`config.mk`:
```
export PLATFORM = asap7
export DESIGN_NAME = load_store_unit
export DESIGN_NICKNAME = d
export VERILOG_FILES = /design/src/rtl/load_store_unit.sv
export SDC_FILE = /design/constraint.sdc
export NUM_CORES = 1
export LEC_CHECK = 0
export ABC_AREA = 1
export BUFFER_PORTS_ARGS = -buffer_cell BUFx2_ASAP7_75t_R
export CORE_MARGIN = 2
export CORE_UTILIZATION = 35
export CORNER = TC
export DETAILED_ROUTE_END_ITERATION = 6
export MAX_ROUTING_LAYER = M5
export PLACE_DENSITY = 0.68
export SLEW_MARGIN = 10
export SYNTH_ARGS = -nofsm -noshare
export SYNTH_HDL_FRONTEND = slang
export SYNTH_SLANG_ARGS = --single-unit
```
`constraint.sdc`:
```
# times in ps, capacitances in fF
create_clock -name clk -period 1120 [get_ports clk]
set_input_delay 56 -clock clk [delete_from_list [all_inputs] [get_ports clk]]
set_output_delay 56 -clock clk [all_outputs]
set_load 2 [all_outputs]
```
`src/rtl/load_store_unit.sv`:
```
// RISC-V load/store unit: turns LB/LH/LW/LBU/LHU/SB/SH/SW into aligned word accesses.
// Optional feature macro: LSU_MISALIGN_TRAP_EN (reject misaligned halfword/word requests with err).
module load_store_unit #(
  parameter int unsigned ADDR_W    = 32,
  parameter logic [31:0] RDATA_RST = 32'h0000_0000
) (
  input  logic              clk,
  input  logic              rst,
  input  logic              req_valid,
  output logic              req_ready,
  input  logic              req_we,
  input  logic [2:0]        req_funct3,
  input  logic [ADDR_W-1:0] req_addr,
  input  logic [31:0]       req_wdata,
  output logic              done,
  output logic              err,
  output logic [31:0]       rdata,
  output logic [ADDR_W-1:0] mem_A,
  output logic [31:0]       mem_WD,
  output logic              mem_WE,
  input  logic [31:0]       mem_RD
);

  localparam int unsigned DATA_W = 32;
  localparam int unsigned HALF_W = DATA_W / 2;

  typedef enum logic [1:0] {IDLE, ACCESS, MERGE_WR, RESP} state_e;

  state_e              state_q;
  logic                req_ready_q;
  logic                done_q;
  logic                err_q;
  logic [ADDR_W-1:0]   mem_a_q;
  logic [DATA_W-1:0]   mem_wd_q;
  logic [DATA_W-1:0]   rdata_q;
  logic                we_q;
  logic [2:0]          f3_q;
  logic [1:0]          lo_q;
  logic [HALF_W-1:0]   wdata_q;

  logic                legal_c;
  logic                bad_c;
  logic [7:0]          byte_c;
  logic [HALF_W-1:0]   half_c;
  logic [DATA_W-1:0]   load_val_c;
  logic [DATA_W-1:0]   merge_c;

  // funct3 legality for the incoming request
  always_comb begin
    legal_c = 1'b0;
    if (req_we) begin
      legal_c = (req_funct3[2] == 1'b0) && (req_funct3[1:0] != 2'b11);
    end else begin
      legal_c = (req_funct3[1:0] != 2'b11) && !(req_funct3[2] && req_funct3[1]);
    end
  end

`ifdef LSU_MISALIGN_TRAP_EN
  logic misalign_c;
  assign misalign_c = ((req_funct3[1:0] == 2'b01) && req_addr[0]) ||
                      ((req_funct3[1:0] == 2'b10) && (req_addr[1:0] != 2'b00));
  assign bad_c = !legal_c || misalign_c;
`else
  assign bad_c = !legal_c;
`endif

  // Lane extraction for loads and lane replacement for sub-word store merges
  always_comb begin
    byte_c     = 8'h00;
    half_c     = lo_q[1] ? mem_RD[31:16] : mem_RD[15:0];
    load_val_c = mem_RD;
    merge_c    = mem_RD;
    case (lo_q)
      2'd0:    byte_c = mem_RD[7:0];
      2'd1:    byte_c = mem_RD[15:8];
      2'd2:    byte_c = mem_RD[23:16];
      default: byte_c = mem_RD[31:24];
    endcase
    case (f3_q)
      3'b000:  load_val_c = {{24{byte_c[7]}}, byte_c};
      3'b100:  load_val_c = {24'h00_0000, byte_c};
      3'b001:  load_val_c = {{16{half_c[15]}}, half_c};
      3'b101:  load_val_c = {16'h0000, half_c};
      default: load_val_c = mem_RD;
    endcase
    if (f3_q[1:0] == 2'b00) begin
      case (lo_q)
        2'd0:    merge_c[7:0]   = wdata_q[7:0];
        2'd1:    merge_c[15:8]  = wdata_q[7:0];
        2'd2:    merge_c[23:16] = wdata_q[7:0];
        default: merge_c[31:24] = wdata_q[7:0];
      endcase
    end else if (lo_q[1]) begin
      merge_c[31:16] = wdata_q;
    end else begin
      merge_c[15:0] = wdata_q;
    end
  end

  // Control FSM with registered handshake and memory-port outputs
  always_ff @(posedge clk or posedge rst) begin
    if (rst) begin
      state_q     <= IDLE;
      req_ready_q <= 1'b1;
      done_q      <= 1'b0;
      err_q       <= 1'b0;
      mem_a_q     <= '0;
      mem_wd_q    <= '0;
      rdata_q     <= RDATA_RST;
      we_q        <= 1'b0;
      f3_q        <= 3'b000;
      lo_q        <= 2'b00;
      wdata_q     <= '0;
    end else begin
      case (state_q)
        IDLE: begin
          if (req_valid) begin
            we_q        <= req_we;
            f3_q        <= req_funct3;
            lo_q        <= req_addr[1:0];
            wdata_q     <= req_wdata[HALF_W-1:0];
            req_ready_q <= 1'b0;
            if (bad_c) begin
              state_q <= RESP;
              done_q  <= 1'b1;
              err_q   <= 1'b1;
            end else begin
              state_q <= ACCESS;
              mem_a_q <= {req_addr[ADDR_W-1:2], 2'b00};
              if (req_we && (req_funct3[1:0] == 2'b10)) begin
                mem_wd_q <= req_wdata;
              end
            end
          end
        end
        ACCESS: begin
          if (we_q && (f3_q[1:0] != 2'b10)) begin
            state_q  <= MERGE_WR;
            mem_wd_q <= merge_c;
          end else begin
            state_q <= RESP;
            done_q  <= 1'b1;
            err_q   <= 1'b0;
            if (!we_q) begin
              rdata_q <= load_val_c;
            end
          end
        end
        MERGE_WR: begin
          state_q <= RESP;
          done_q  <= 1'b1;
          err_q   <= 1'b0;
        end
        default: begin
          state_q     <= IDLE;
          done_q      <= 1'b0;
          err_q       <= 1'b0;
          req_ready_q <= 1'b1;
        end
      endcase
    end
  end

  // Write strobe is a pure state decode so it drops the instant rst rises
  assign mem_WE    = (state_q == MERGE_WR) ||
                     ((state_q == ACCESS) && we_q && (f3_q[1:0] == 2'b10));
  assign req_ready = req_ready_q;
  assign done      = done_q;
  assign err       = err_q;
  assign rdata     = rdata_q;
  assign mem_A     = mem_a_q;
  assign mem_WD    = mem_wd_q;

endmodule

```
==> impl_metrics.csv, run 1 <==
group,metric,value,unit
status,outcome,"finished clean",
worst_setup_path,crit_path_cell_trace,"BUFx3, INVx1, NOR2x1, OAI21x1, NAND2x2, BUFx3, NAND2x1, OAI21x1",
logic_synthesis,ys_seq_elements,121,
global_routing,grt_usage,10.1,%
route,postRouteWirelength,3250,um
sta,fin_crit_sh,47.3,%
layout,insertedDiodeCount,0,
sta,slew_viol_final,0,
clock_tree,htree_num_levels,4,
worst_setup_path,endpoint_kind,"flip-flop",
worst_setup_path,arrival,588,ps
sta,relSlewSlack,25.4,%
worst_setup_path,critPathMaxStageDelay,103,ps
clock_tree,cts_setup_buffers,0,
layout,area.sequential,45.9,um2
logic_synthesis,syn_area,120,um2
layout,n_fill_cell,1750,
route,drt_iter0_drc,157,
route,final_antenna_net_count,0,
route,vias,9188,
sta,fmax,1890,MHz
clock_tree,clk_path_buf_depth,2,
logic_synthesis,synth_common_cells,"147 x INVx1, 122 x AOI21x1, 121 x DFFASRHQNx1",
logic_synthesis,postSynthCellCount,918,
logic_synthesis,synth_seq_area_share,38.4,%
logic_synthesis,synth-xor-area-share,0,%
global_routing,grt_max_degree,68,
layout,synthToLayoutAreaGrowth,23.8,%
logic_synthesis,syn_area_per_cell,0.130,um2
route,dr.pass1.iters,4,
route,viasPerCell,6.51,
logic_synthesis,synth_fa_ha_area_share,0,%
power,power.total,1010,uW
worst_setup_path,worstPathRequired,1179,ps
die,die_area,505,um2
clock_tree,numCtsBuffers,17,
sta,skew,5.85,ps
global_routing,grt_pass1_vias,8453,
clock_tree,clock_tree.root_cell,"BUFx4",
worst_setup_path,startpoint_type,"flip-flop",
power,switching_share,47.9,%
power,p_comb_share,60.3,%
clock_tree,clock_latency,86,ps
worst_hold_path,hold_path.class,"in -> async",
layout,multiInputGateArea,61.6,um2
sta,post-route-min-period,529,ps
sta,tns,0,ps
clock_tree,cts.sinks,121,
worst_setup_path,path_class,"reg -> reg",
power,power_leakage,0.0948,uW
worst_setup_path,worstPathMaxFanout,35,
sta,rsz0062_at_grt,"no",
logic_synthesis,synth.largest_area_cell,"DFFASRHQNx1",
power,p_sw,483,uW
logic_synthesis,async_reset_ff_share,100,%
place,gp_congestion,0.628,
logic_synthesis,synth_most_common_cell,"INVx1",
die,placementRows,67,
job,drv_cap,0,
layout,design_area,148,um2
layout,final_nets,1369,
place,place_area,139,um2
die,die_x,22.5,um
die,die_h,22.5,um
place,io_buffers,200,
global_routing,grt_pass1_wl,4860,um
global_routing,overflow,0,
layout,drive_gt1_share,29.8,%
logic_synthesis,synth_top_area_share,38.4,%
logic_synthesis,yosys_warnings,1,
power,clkPwrFrac,13.4,%
logic_synthesis,synth_compound_gate_area_share,30.1,%
logic_synthesis,synth_comb_area_leader,"compound AO/OA/AOI/OAI gates",
clock_tree,cts.repair.resized,0,
clock_tree,holdBufCountCts,59,
place,dpl.hpwl,2560,um
place,preCtsSetupSlack,602,ps
power,peakVddDrop,2.46,mV
clock_tree,clk_pin_slew,16,ps
sta,hold_viol,0,
power,powerDensity,6800,nW/um2
logic_synthesis,yosysUniqueCellTypes,30,
sta,setup_violations,0,
layout,post-route-util,44.4,%
sta,finalWorstSetupSlack,591,ps
clock_tree,cts_tree,"done",
route,post-route-drc-count,0,
logic_synthesis,yosys.area_share.simple,21.3,%
die,io_pins,203,
die,core,333,um2
power,power.internal,524,uW
worst_setup_path,cp_slowest_cell,"BUFx3",
power,seqPwrFrac,26.3,%
route,wl_per_cell,2.30,um
die,start_util,35.9,%
sta,tightest_slew,239,ps
logic_synthesis,synth_area_leaders,"DFFASRHQNx1 38%, AOI21x1 12%, NOR2x1 8.0%",
logic_synthesis,ys.flop_type,"DFFASRHQNx1",
==> stage by stage <==
stage	hold WS (ps)	std cells
6_report	2.72	1412
5_1_grt	0.668	1412
4_1_cts	0.101	1412
3_5_place_dp	59.3	1322
3_3_place_gp	59.3	1322
2_1_floorplan	56.4	1039
==> placed cells by master, fill, tap and decap left out, drive strengths merged <==
cell	count
DFFASRHQN	121
TIELO	2
AND3	6
NOR3	4
AOI211	1
AO32	1
BUF	288
NAND3	9
OR3	3
AOI221	2
OAI21	72
AOI21	122
AO21	73
NAND2	101
AOI22	28
INV	161
OA21	22
AND2	30
AND4	1
TIEHI	121
NOR2	110
==> area by class of cell <==
class,count,area share (%)
inverters,149,4.46
well taps,134,2.64
clock inverters,12,0.759
clock buffers,19,2.55
flip-flops and latches,121,31.0
multi-input cells,585,41.6
tie cells,123,3.64
repair buffers,269,13.4
==> registers in the layout, indices dropped and copies added, names as in the netlist <==
register / cells
err: 1
wdata_q: 16
lo_q: 2
mem_WD: 32
req_ready: 1
done: 1
state_q: 2
we_q: 1
mem_A: 30
rdata: 32
f3_q: 3
==> final timing paths <==
path	from	end	slack, ps	cells past startpoint
setup / recovery	f3_q[0]$_DFFE_PP0P_	mem_WD[18]$_DFFE_PP0P_	591	8
hold / removal	rst	mem_A[26]$_DFFE_PP0P_	3	2
setup reg to reg	f3_q[0]$_DFFE_PP0P_	mem_WD[18]$_DFFE_PP0P_	591	8
hold reg to reg	rdata[0]$_DFFE_PP0P_	rdata[0]$_DFFE_PP0P_	60	1
max in group asynchronous	rst	req_ready$_DFFE_PP1P_	911	3
min in group clk	mem_RD[5]	rdata[5]$_DFFE_PP0P_	3	3
==> power by group through the flow <==
stage	Sequential (uW)	Combinational [uW]	Clock, uW
finish	265	607	135
global route	268	640	141
CTS	265	609	137
detailed placement	268	604	0
global placement	267	600	0
floorplan	259	509	0
==> critical path: cells and delay by family (launching register included) <==
family                 cells  cell delay (ps)
AOI/OAI and AO/OA          2               60
buffers and inverters      3              201
DFF                        1               54
and+or+nand+nor            3              152
==> logic make-up after synthesis <==
logic type      Yosys count
flops                   121
compound gates          321
other cells               2
simple gates            264
buf+inv                 210
==> per-layer routing <==
metal | part of all wire, % | routed length [um] | GRT usage, %
M2 | 37 | 1210 | 17.4
M3 | 44 | 1440 | 14.1
M4 | 10 | 327 | 2.62
M5 | 8.1 | 264 | 3.99
M6 | 0 | 0 | -
M7 | 0 | 0 | -
(Power assumes the default switching activity.)
==> run 2, diff against run 1 <==
--- a/config.mk
+++ b/config.mk
@@ -12,7 +12,7 @@
 export CORNER = TC
 export DETAILED_ROUTE_END_ITERATION = 6
 export MAX_ROUTING_LAYER = M5
-export PLACE_DENSITY = 0.68
+export PLACE_DENSITY = 0.7
 export SLEW_MARGIN = 10
 export SYNTH_ARGS = -nofsm -noshare
 export SYNTH_HDL_FRONTEND = slang
==> constraint.sdc (replaced) <==
# times in ps, capacitances in fF
create_clock -name clk -period 460 [get_ports clk]
set_input_delay 23 -clock clk [delete_from_list [all_inputs] [get_ports clk]]
set_output_delay 23 -clock clk [all_outputs]
set_load 2 [all_outputs]
==> run 2 against run 1 <==
Clock power is 140% higher. Critical path depth unchanged. Sequential share of layout area fell by 3.2 points. Non-clock buffer count is 223 higher. Hold slack better by 1.1 ps. Final cell count grew 16%. Design area grew 11%. Clock skew down 0.25 ps.
==> impl_metrics.csv, run 2 (same netlist as run 1, synthesis figures left out) <==
group,metric,value,unit
status,outcome,"finished clean",
global_routing,grt_pass1_vias,9593,
sta,rsz0062_at_grt,"no",
sta,fin_crit_sh,87.4,%
clock_tree,clock_latency,86,ps
worst_setup_path,crit_path_cell_trace,"INVx1, NAND2x1, BUFx6f, AND2x2, AOI21x1, BUFx2, OAI21x1, BUFx2",
clock_tree,htree_num_levels,4,
die,io_pins,203,
layout,final_cells,1635,
route,post-route-drc-count,0,
route,wl_m2,1300,um
layout,post-route-util,49.5,%
layout,final_cell_mix,"472 x BUFx2, 145 x INVx1, 122 x AOI21x1",
place,dp.cells,1332,
power,p_sw,1230,uW
sta,post-route-min-period,402,ps
die,die_h,22.5,um
power,power.internal,1400,uW
worst_setup_path,worstPathRequired,526,ps
sta,relSlewSlack,45.2,%
power,power.total,2620,uW
sta,skew,5.60,ps
sta,hold_viol,0,
layout,final_common_cell,"BUFx2",
worst_setup_path,rr_startpoint,"state_q[0]$_DFFE_PP0P_",
clock_tree,cts_tree,"done",
sta,slew_viol_final,0,
sta,setup_violations,0,
layout,final_nets,1592,
clock_tree,cts.sinks,121,
clock_tree,numCtsBuffers,17,
clock_tree,clock_tree.root_cell,"BUFx4",
die,start_util,35.9,%
route,routed-wl-m3,1660,um
power,seqPwrFrac,24.9,%
sta,tightest_slew,175,ps
worst_setup_path,reg2reg_to,"mem_WD[30]$_DFFE_PP0P_",
route,wl_m4,343,um
layout,synthToLayoutAreaGrowth,37.9,%
worst_setup_path,arrival,468,ps
worst_setup_path,regToRegSetupSlack,58,ps
clock_tree,clk_pin_slew,14,ps
route,dr.pass1.iters,4,
clock_tree,cts.repair.resized,0,
power,peakVddDrop,6.78,mV
worst_hold_path,hold_path.class,"in -> reg",
worst_setup_path,worstPathMaxFanout,51,
global_routing,overflow,0,
worst_setup_path,reg2reg_depth,8,
global_routing,grt_max_degree,82,
die,die_area,505,um2
route,postRouteWirelength,3520,um
worst_setup_path,endpoint,"mem_WD[30]$_DFFE_PP0P_",
power,clkPwrFrac,12.6,%
place,io_buffers,200,
worst_setup_path,cp-startpoint,"state_q[0]$_DFFE_PP0P_",
global_routing,grt_usage,11.0,%
die,core,333,um2
power,power_leakage,0.112,uW
worst_setup_path,cp_common_cell,"BUFx2",
power,powerDensity,15900,nW/um2
layout,drive_gt1_share,40.2,%
power,switching_share,46.8,%
layout,area.sequential,45.9,um2
worst_setup_path,endpoint_kind,"flip-flop",
place,gp_congestion,0.654,
route,drt_iter0_drc,263,
die,die_x,22.5,um
layout,n_fill_cell,1651,
global_routing,grt_pass1_wl,5340,um
route,vias,10269,
job,drv_cap,0,
layout,insertedDiodeCount,0,
route,wl_per_cell,2.15,um
place,dpl.hpwl,2600,um
worst_setup_path,critPathMaxStageDelay,86,ps
worst_setup_path,startpoint_type,"flip-flop",
die,placementRows,67,
worst_setup_path,cp_slowest_cell,"DFFASRHQNx1",
route,final_antenna_net_count,0,
layout,multiInputGateArea,61.6,um2
sta,fmax,2490,MHz
route,viasPerCell,6.28,
power,p_comb_share,62.5,%
sta,tns,0,ps
clock_tree,clk_path_buf_depth,2,
worst_setup_path,path_class,"reg -> reg",
run 2: routing by layer:
layer | GRT usage [%] | share of wire [%] | vias up
M7 | - | 0 | -
M4 | 2.51 | 9.8 | 168
M1 | - | - | 3951
M5 | 3.21 | 6.2 | 0
M6 | - | 0 | 0
M3 | 16.5 | 47 | 680
M2 | 18.9 | 37 | 5470
run 2: worst max-delay path: cells and delay by family, from the launching register on:
kind / cells / cell delay, ps
AO/OA/AOI/OAI: 2 / 21
buffers and inverters: 4 / 132
flip-flops: 1 / 86
AND/OR/NAND/NOR: 2 / 97
run 2: what timing repair did:
| action | in CTS | in global routing |
|---|---|---|
| setup buffers | 0 | 0 |
| hold buffers | 271 | 1 |
| endpoints found under the hold margin | 158 | 1 |
run 2: worst min path at each step:
| stage | from | end | cells past startpoint |
|---|---|---|---|
| finish | req_wdata[4] | mem_WD[4]$_DFFE_PP0P_ | 5 |
| global route | req_wdata[4] | mem_WD[4]$_DFFE_PP0P_ | 5 |
| CTS | mem_RD[31] | rdata[31]$_DFFE_PP0P_ | 4 |
| detailed placement | req_addr[25] | mem_A[25]$_DFFE_PP0P_ | 2 |
| global placement | req_addr[29] | mem_A[29]$_DFFE_PP0P_ | 2 |
| floorplan | req_funct3[0] | f3_q[0]$_DFFE_PP0P_ | 1 |
run 2: final cells by class:
cell class / count / share of cell area [%]
Clock buffer: 19 / 2.29
Tap cell: 134 / 2.37
Sequential cell: 121 / 27.8
Clock inverter: 12 / 0.796
Multi-Input combinational cell: 585 / 37.3
Tie cell: 123 / 3.26
Timing Repair Buffer: 492 / 22.1
Inverter: 149 / 4.00
run 2: per-stage QoR:
step	setup WS, ps	hold slack [ps]	area (um2)
6_report	57.7	3.85	165
5_1_grt	56.7	0.391	165
3_5_place_dp	98.9	47.9	140
3_3_place_gp	106	47.7	140
2_1_floorplan	157	30.9	125
4_1_cts	67.2	0.976	165
run 2: power groups by stage:
stage,registers (uW),clock network (uW),logic [uW]
2_1_floorplan,630,0,1240
3_3_place_gp,657,0,1460
3_5_place_dp,660,0,1470
4_1_cts,653,334,1640
5_1_grt,662,346,1730
6_report,653,330,1640
==> run 3, diff against run 2 <==
--- a/config.mk
+++ b/config.mk
@@ -5,14 +5,13 @@
 export SDC_FILE = /design/constraint.sdc
 export NUM_CORES = 1
 export LEC_CHECK = 0
-export ABC_AREA = 1
 export BUFFER_PORTS_ARGS = -buffer_cell BUFx2_ASAP7_75t_R
 export CORE_MARGIN = 2
 export CORE_UTILIZATION = 35
 export CORNER = TC
 export DETAILED_ROUTE_END_ITERATION = 6
 export MAX_ROUTING_LAYER = M5
-export PLACE_DENSITY = 0.7
+export PLACE_DENSITY = 0.71
 export SLEW_MARGIN = 10
 export SYNTH_ARGS = -nofsm -noshare
 export SYNTH_HDL_FRONTEND = slang
==> run 3 against run 2 <==
Clock power grew 2%. Non-clock buffer count is 48 lower. Fmax fell by 1.8%. Via count fell by 6.1%. Routed wire length is 5.6% lower. Critical path type unchanged. Largest power group unchanged.
==> impl_metrics.csv, run 3 <==
group,metric,value,unit
status,outcome,"finished clean",
route,viasPerCell,6.66,
power,powerDensity,15400,nW/um2
route,post-route-drc-count,0,
clock_tree,holdBufCountCts,220,
route,wl_per_cell,2.29,um
power,p_sw,892,uW
place,preCtsSetupSlack,76.0,ps
route,final_antenna_net_count,0,
logic_synthesis,ys_seq_elements,121,
layout,final_common_cell,"BUFx2",
job,drv_cap,0,
clock_tree,clk_pin_slew,15,ps
worst_setup_path,arrival,474,ps
layout,final_cell_mix,"431 x BUFx2, 126 x INVx1, 121 x DFFASRHQNx1, 121 x TIEHIx1, 82 x OA21x2",
logic_synthesis,synth_area_leaders,"DFFASRHQNx1 43%, OA21x2 7.9%, NAND2x1 6.5%",
logic_synthesis,synth.largest_area_cell,"DFFASRHQNx1",
global_routing,grt_usage,11.1,%
logic_synthesis,yosysUniqueCellTypes,36,
global_routing,overflow,0,
power,power_leakage,0.106,uW
worst_setup_path,cp_common_cell,"NAND2x2",
sta,setup_violations,0,
logic_synthesis,synth_seq_area_share,43.4,%
worst_hold_path,hold_path.class,"in -> reg",
clock_tree,cts.repair.resized,0,
layout,multiInputGateArea,47.9,um2
place,io_buffers,200,
logic_synthesis,syn_area_per_cell,0.134,um2
sta,slew_viol_final,0,
worst_setup_path,critPathBufInv,1,
clock_tree,clock_tree.root_cell,"BUFx4",
sta,rsz0062_at_grt,"no",
clock_tree,cts_setup_buffers,0,
clock_tree,clock_latency,86,ps
clock_tree,cts_tree,"done",
layout,n_fill_cell,1492,
power,switching_share,39.5,%
route,drt_iter0_drc,219,
worst_setup_path,path_class,"reg -> reg",
logic_synthesis,synth_most_common_cell,"INVx1",
worst_setup_path,crit_path_cell_trace,"NAND2x2, OR2x2, NAND2x2, AO32x1, BUFx2",
global_routing,grt_pass1_wl,4880,um
sta,tns,0,ps
worst_setup_path,startpoint_type,"flip-flop",
logic_synthesis,postSynthCellCount,786,
route,vias,9643,
sta,post-route-min-period,409,ps
global_routing,grt_max_degree,61,
worst_setup_path,worstPathMaxFanout,33,
route,dr.pass1.iters,4,
logic_synthesis,ys.flop_type,"DFFASRHQNx1",
sta,fmax,2440,MHz
clock_tree,cts.sinks,121,
power,power.internal,1360,uW
logic_synthesis,synth_common_cells,"127 x INVx1, 121 x DFFASRHQNx1, 82 x OA21x2",
die,placementRows,63,
worst_setup_path,crit_family,"simple AND/OR/NAND/NOR gates",
worst_setup_path,cp_slowest_cell,"DFFASRHQNx1",
layout,drive_gt1_share,48.9,%
power,seqPwrFrac,30.1,%
logic_synthesis,async_reset_ff_share,100,%
place,gp_congestion,0.632,
logic_synthesis,syn_area,106,um2
logic_synthesis,synth_top_area_share,43.4,%
layout,insertedDiodeCount,0,
worst_setup_path,worstPathRequired,525,ps
clock_tree,htree_num_levels,4,
clock_tree,clk_path_buf_depth,2,
die,die_x,21.4,um
power,clkPwrFrac,14.9,%
logic_synthesis,yosys_warnings,1,
route,wl_m2,1210,um
power,p_comb_share,55.0,%
worst_setup_path,endpoint_kind,"flip-flop",
sta,finalWorstSetupSlack,50.5,ps
power,peakVddDrop,4.36,mV
route,wl_m4,424,um
global_routing,grt_pass1_vias,8591,
die,die_area,457,um2
sta,fin_crit_sh,89.0,%
route,routed-wl-m3,1540,um
place,dpl.hpwl,2400,um
worst_setup_path,critPathMaxStageDelay,111,ps
layout,area.sequential,45.9,um2
sta,skew,6.31,ps
layout,synthToLayoutAreaGrowth,38.6,%
sta,hold_viol,0,
sta,relSlewSlack,39.0,%
layout,final_nets,1413,
sta,tightest_slew,195,ps
die,io_pins,203,
die,die_h,21.4,um
clock_tree,numCtsBuffers,17,
die,core,294,um2
route,postRouteWirelength,3320,um
die,start_util,35.9,%
## run 3: worst min-delay path, stage by stage
cell,delay (ps)
BUFx2,24
AND3x1,21
OR3x2,33
## run 3: cell families (layout without fill, tap and decap cells)
group | after synthesis | after routing | share of synthesized area [%]
flip-flops | 121 | 121 | 43.4
AND/OR/NAND/NOR | 208 | 208 | 17.9
buffers and inverters | 191 | 606 | 11.1
AO/OA/AOI/OAI | 264 | 264 | 27.5
other | 2 | 123 | 0.0828
## run 3: cell type report
type                    instances  area share, %
multi-input cells             472           32.8
flip-flops and latches        121           31.3
repair buffers                444           22.3
inverters                     131           3.98
tie cells                     123           3.68
clock buffers                  22           2.89
well taps                     126           2.51
clock inverters                 9          0.518
## run 3: path summary, 6_finish.rpt
kind	start	to	slack, ps	cells after the start
max in group asynchronous	rst	mem_A[30]$_DFFE_PP0P_	334	6
setup / recovery	state_q[1]$_DFFE_PP0P_	mem_WD[18]$_DFFE_PP0P_	51	5
hold / removal	mem_RD[24]	rdata[24]$_DFFE_PP0P_	3	3
hold reg to reg	rdata[7]$_DFFE_PP0P_	rdata[7]$_DFFE_PP0P_	57	1
setup reg to reg	state_q[1]$_DFFE_PP0P_	mem_WD[18]$_DFFE_PP0P_	51	5
min in group asynchronous	rst	rdata[25]$_DFFE_PP0P_	8	5
## run 3: power by group through the flow
stage               Clock [uW]  Sequential, uW  Combinational [uW]
finish                     336             679                1240
global route               350             688                1300
CTS                        337             677                1240
detailed placement           0             684                1120
global placement             0             680                1110
floorplan                    0             649                 940
## run 3: layer usage
layer	global-route usage (%)	share of wire, %	vias up
M6	-	0	0
M7	-	0	-
M4	3.56	13	130
M2	19.2	37	5200
M5	2.49	4.2	0
M1	-	-	3569
M3	16.4	46	744
## run 3: through the flow
stage	util, %	instances	area [um2]	hold slack (ps)	power (uW)
finish	49.8	1448	146	3.33	2260
global route	49.8	1448	146	0.133	2340
CTS	49.5	1438	146	0.109	2250
detailed placement	42.4	1187	125	50.6	1800
global placement	42.4	1187	125	50.6	1790
floorplan	-	907	111	30.3	1590
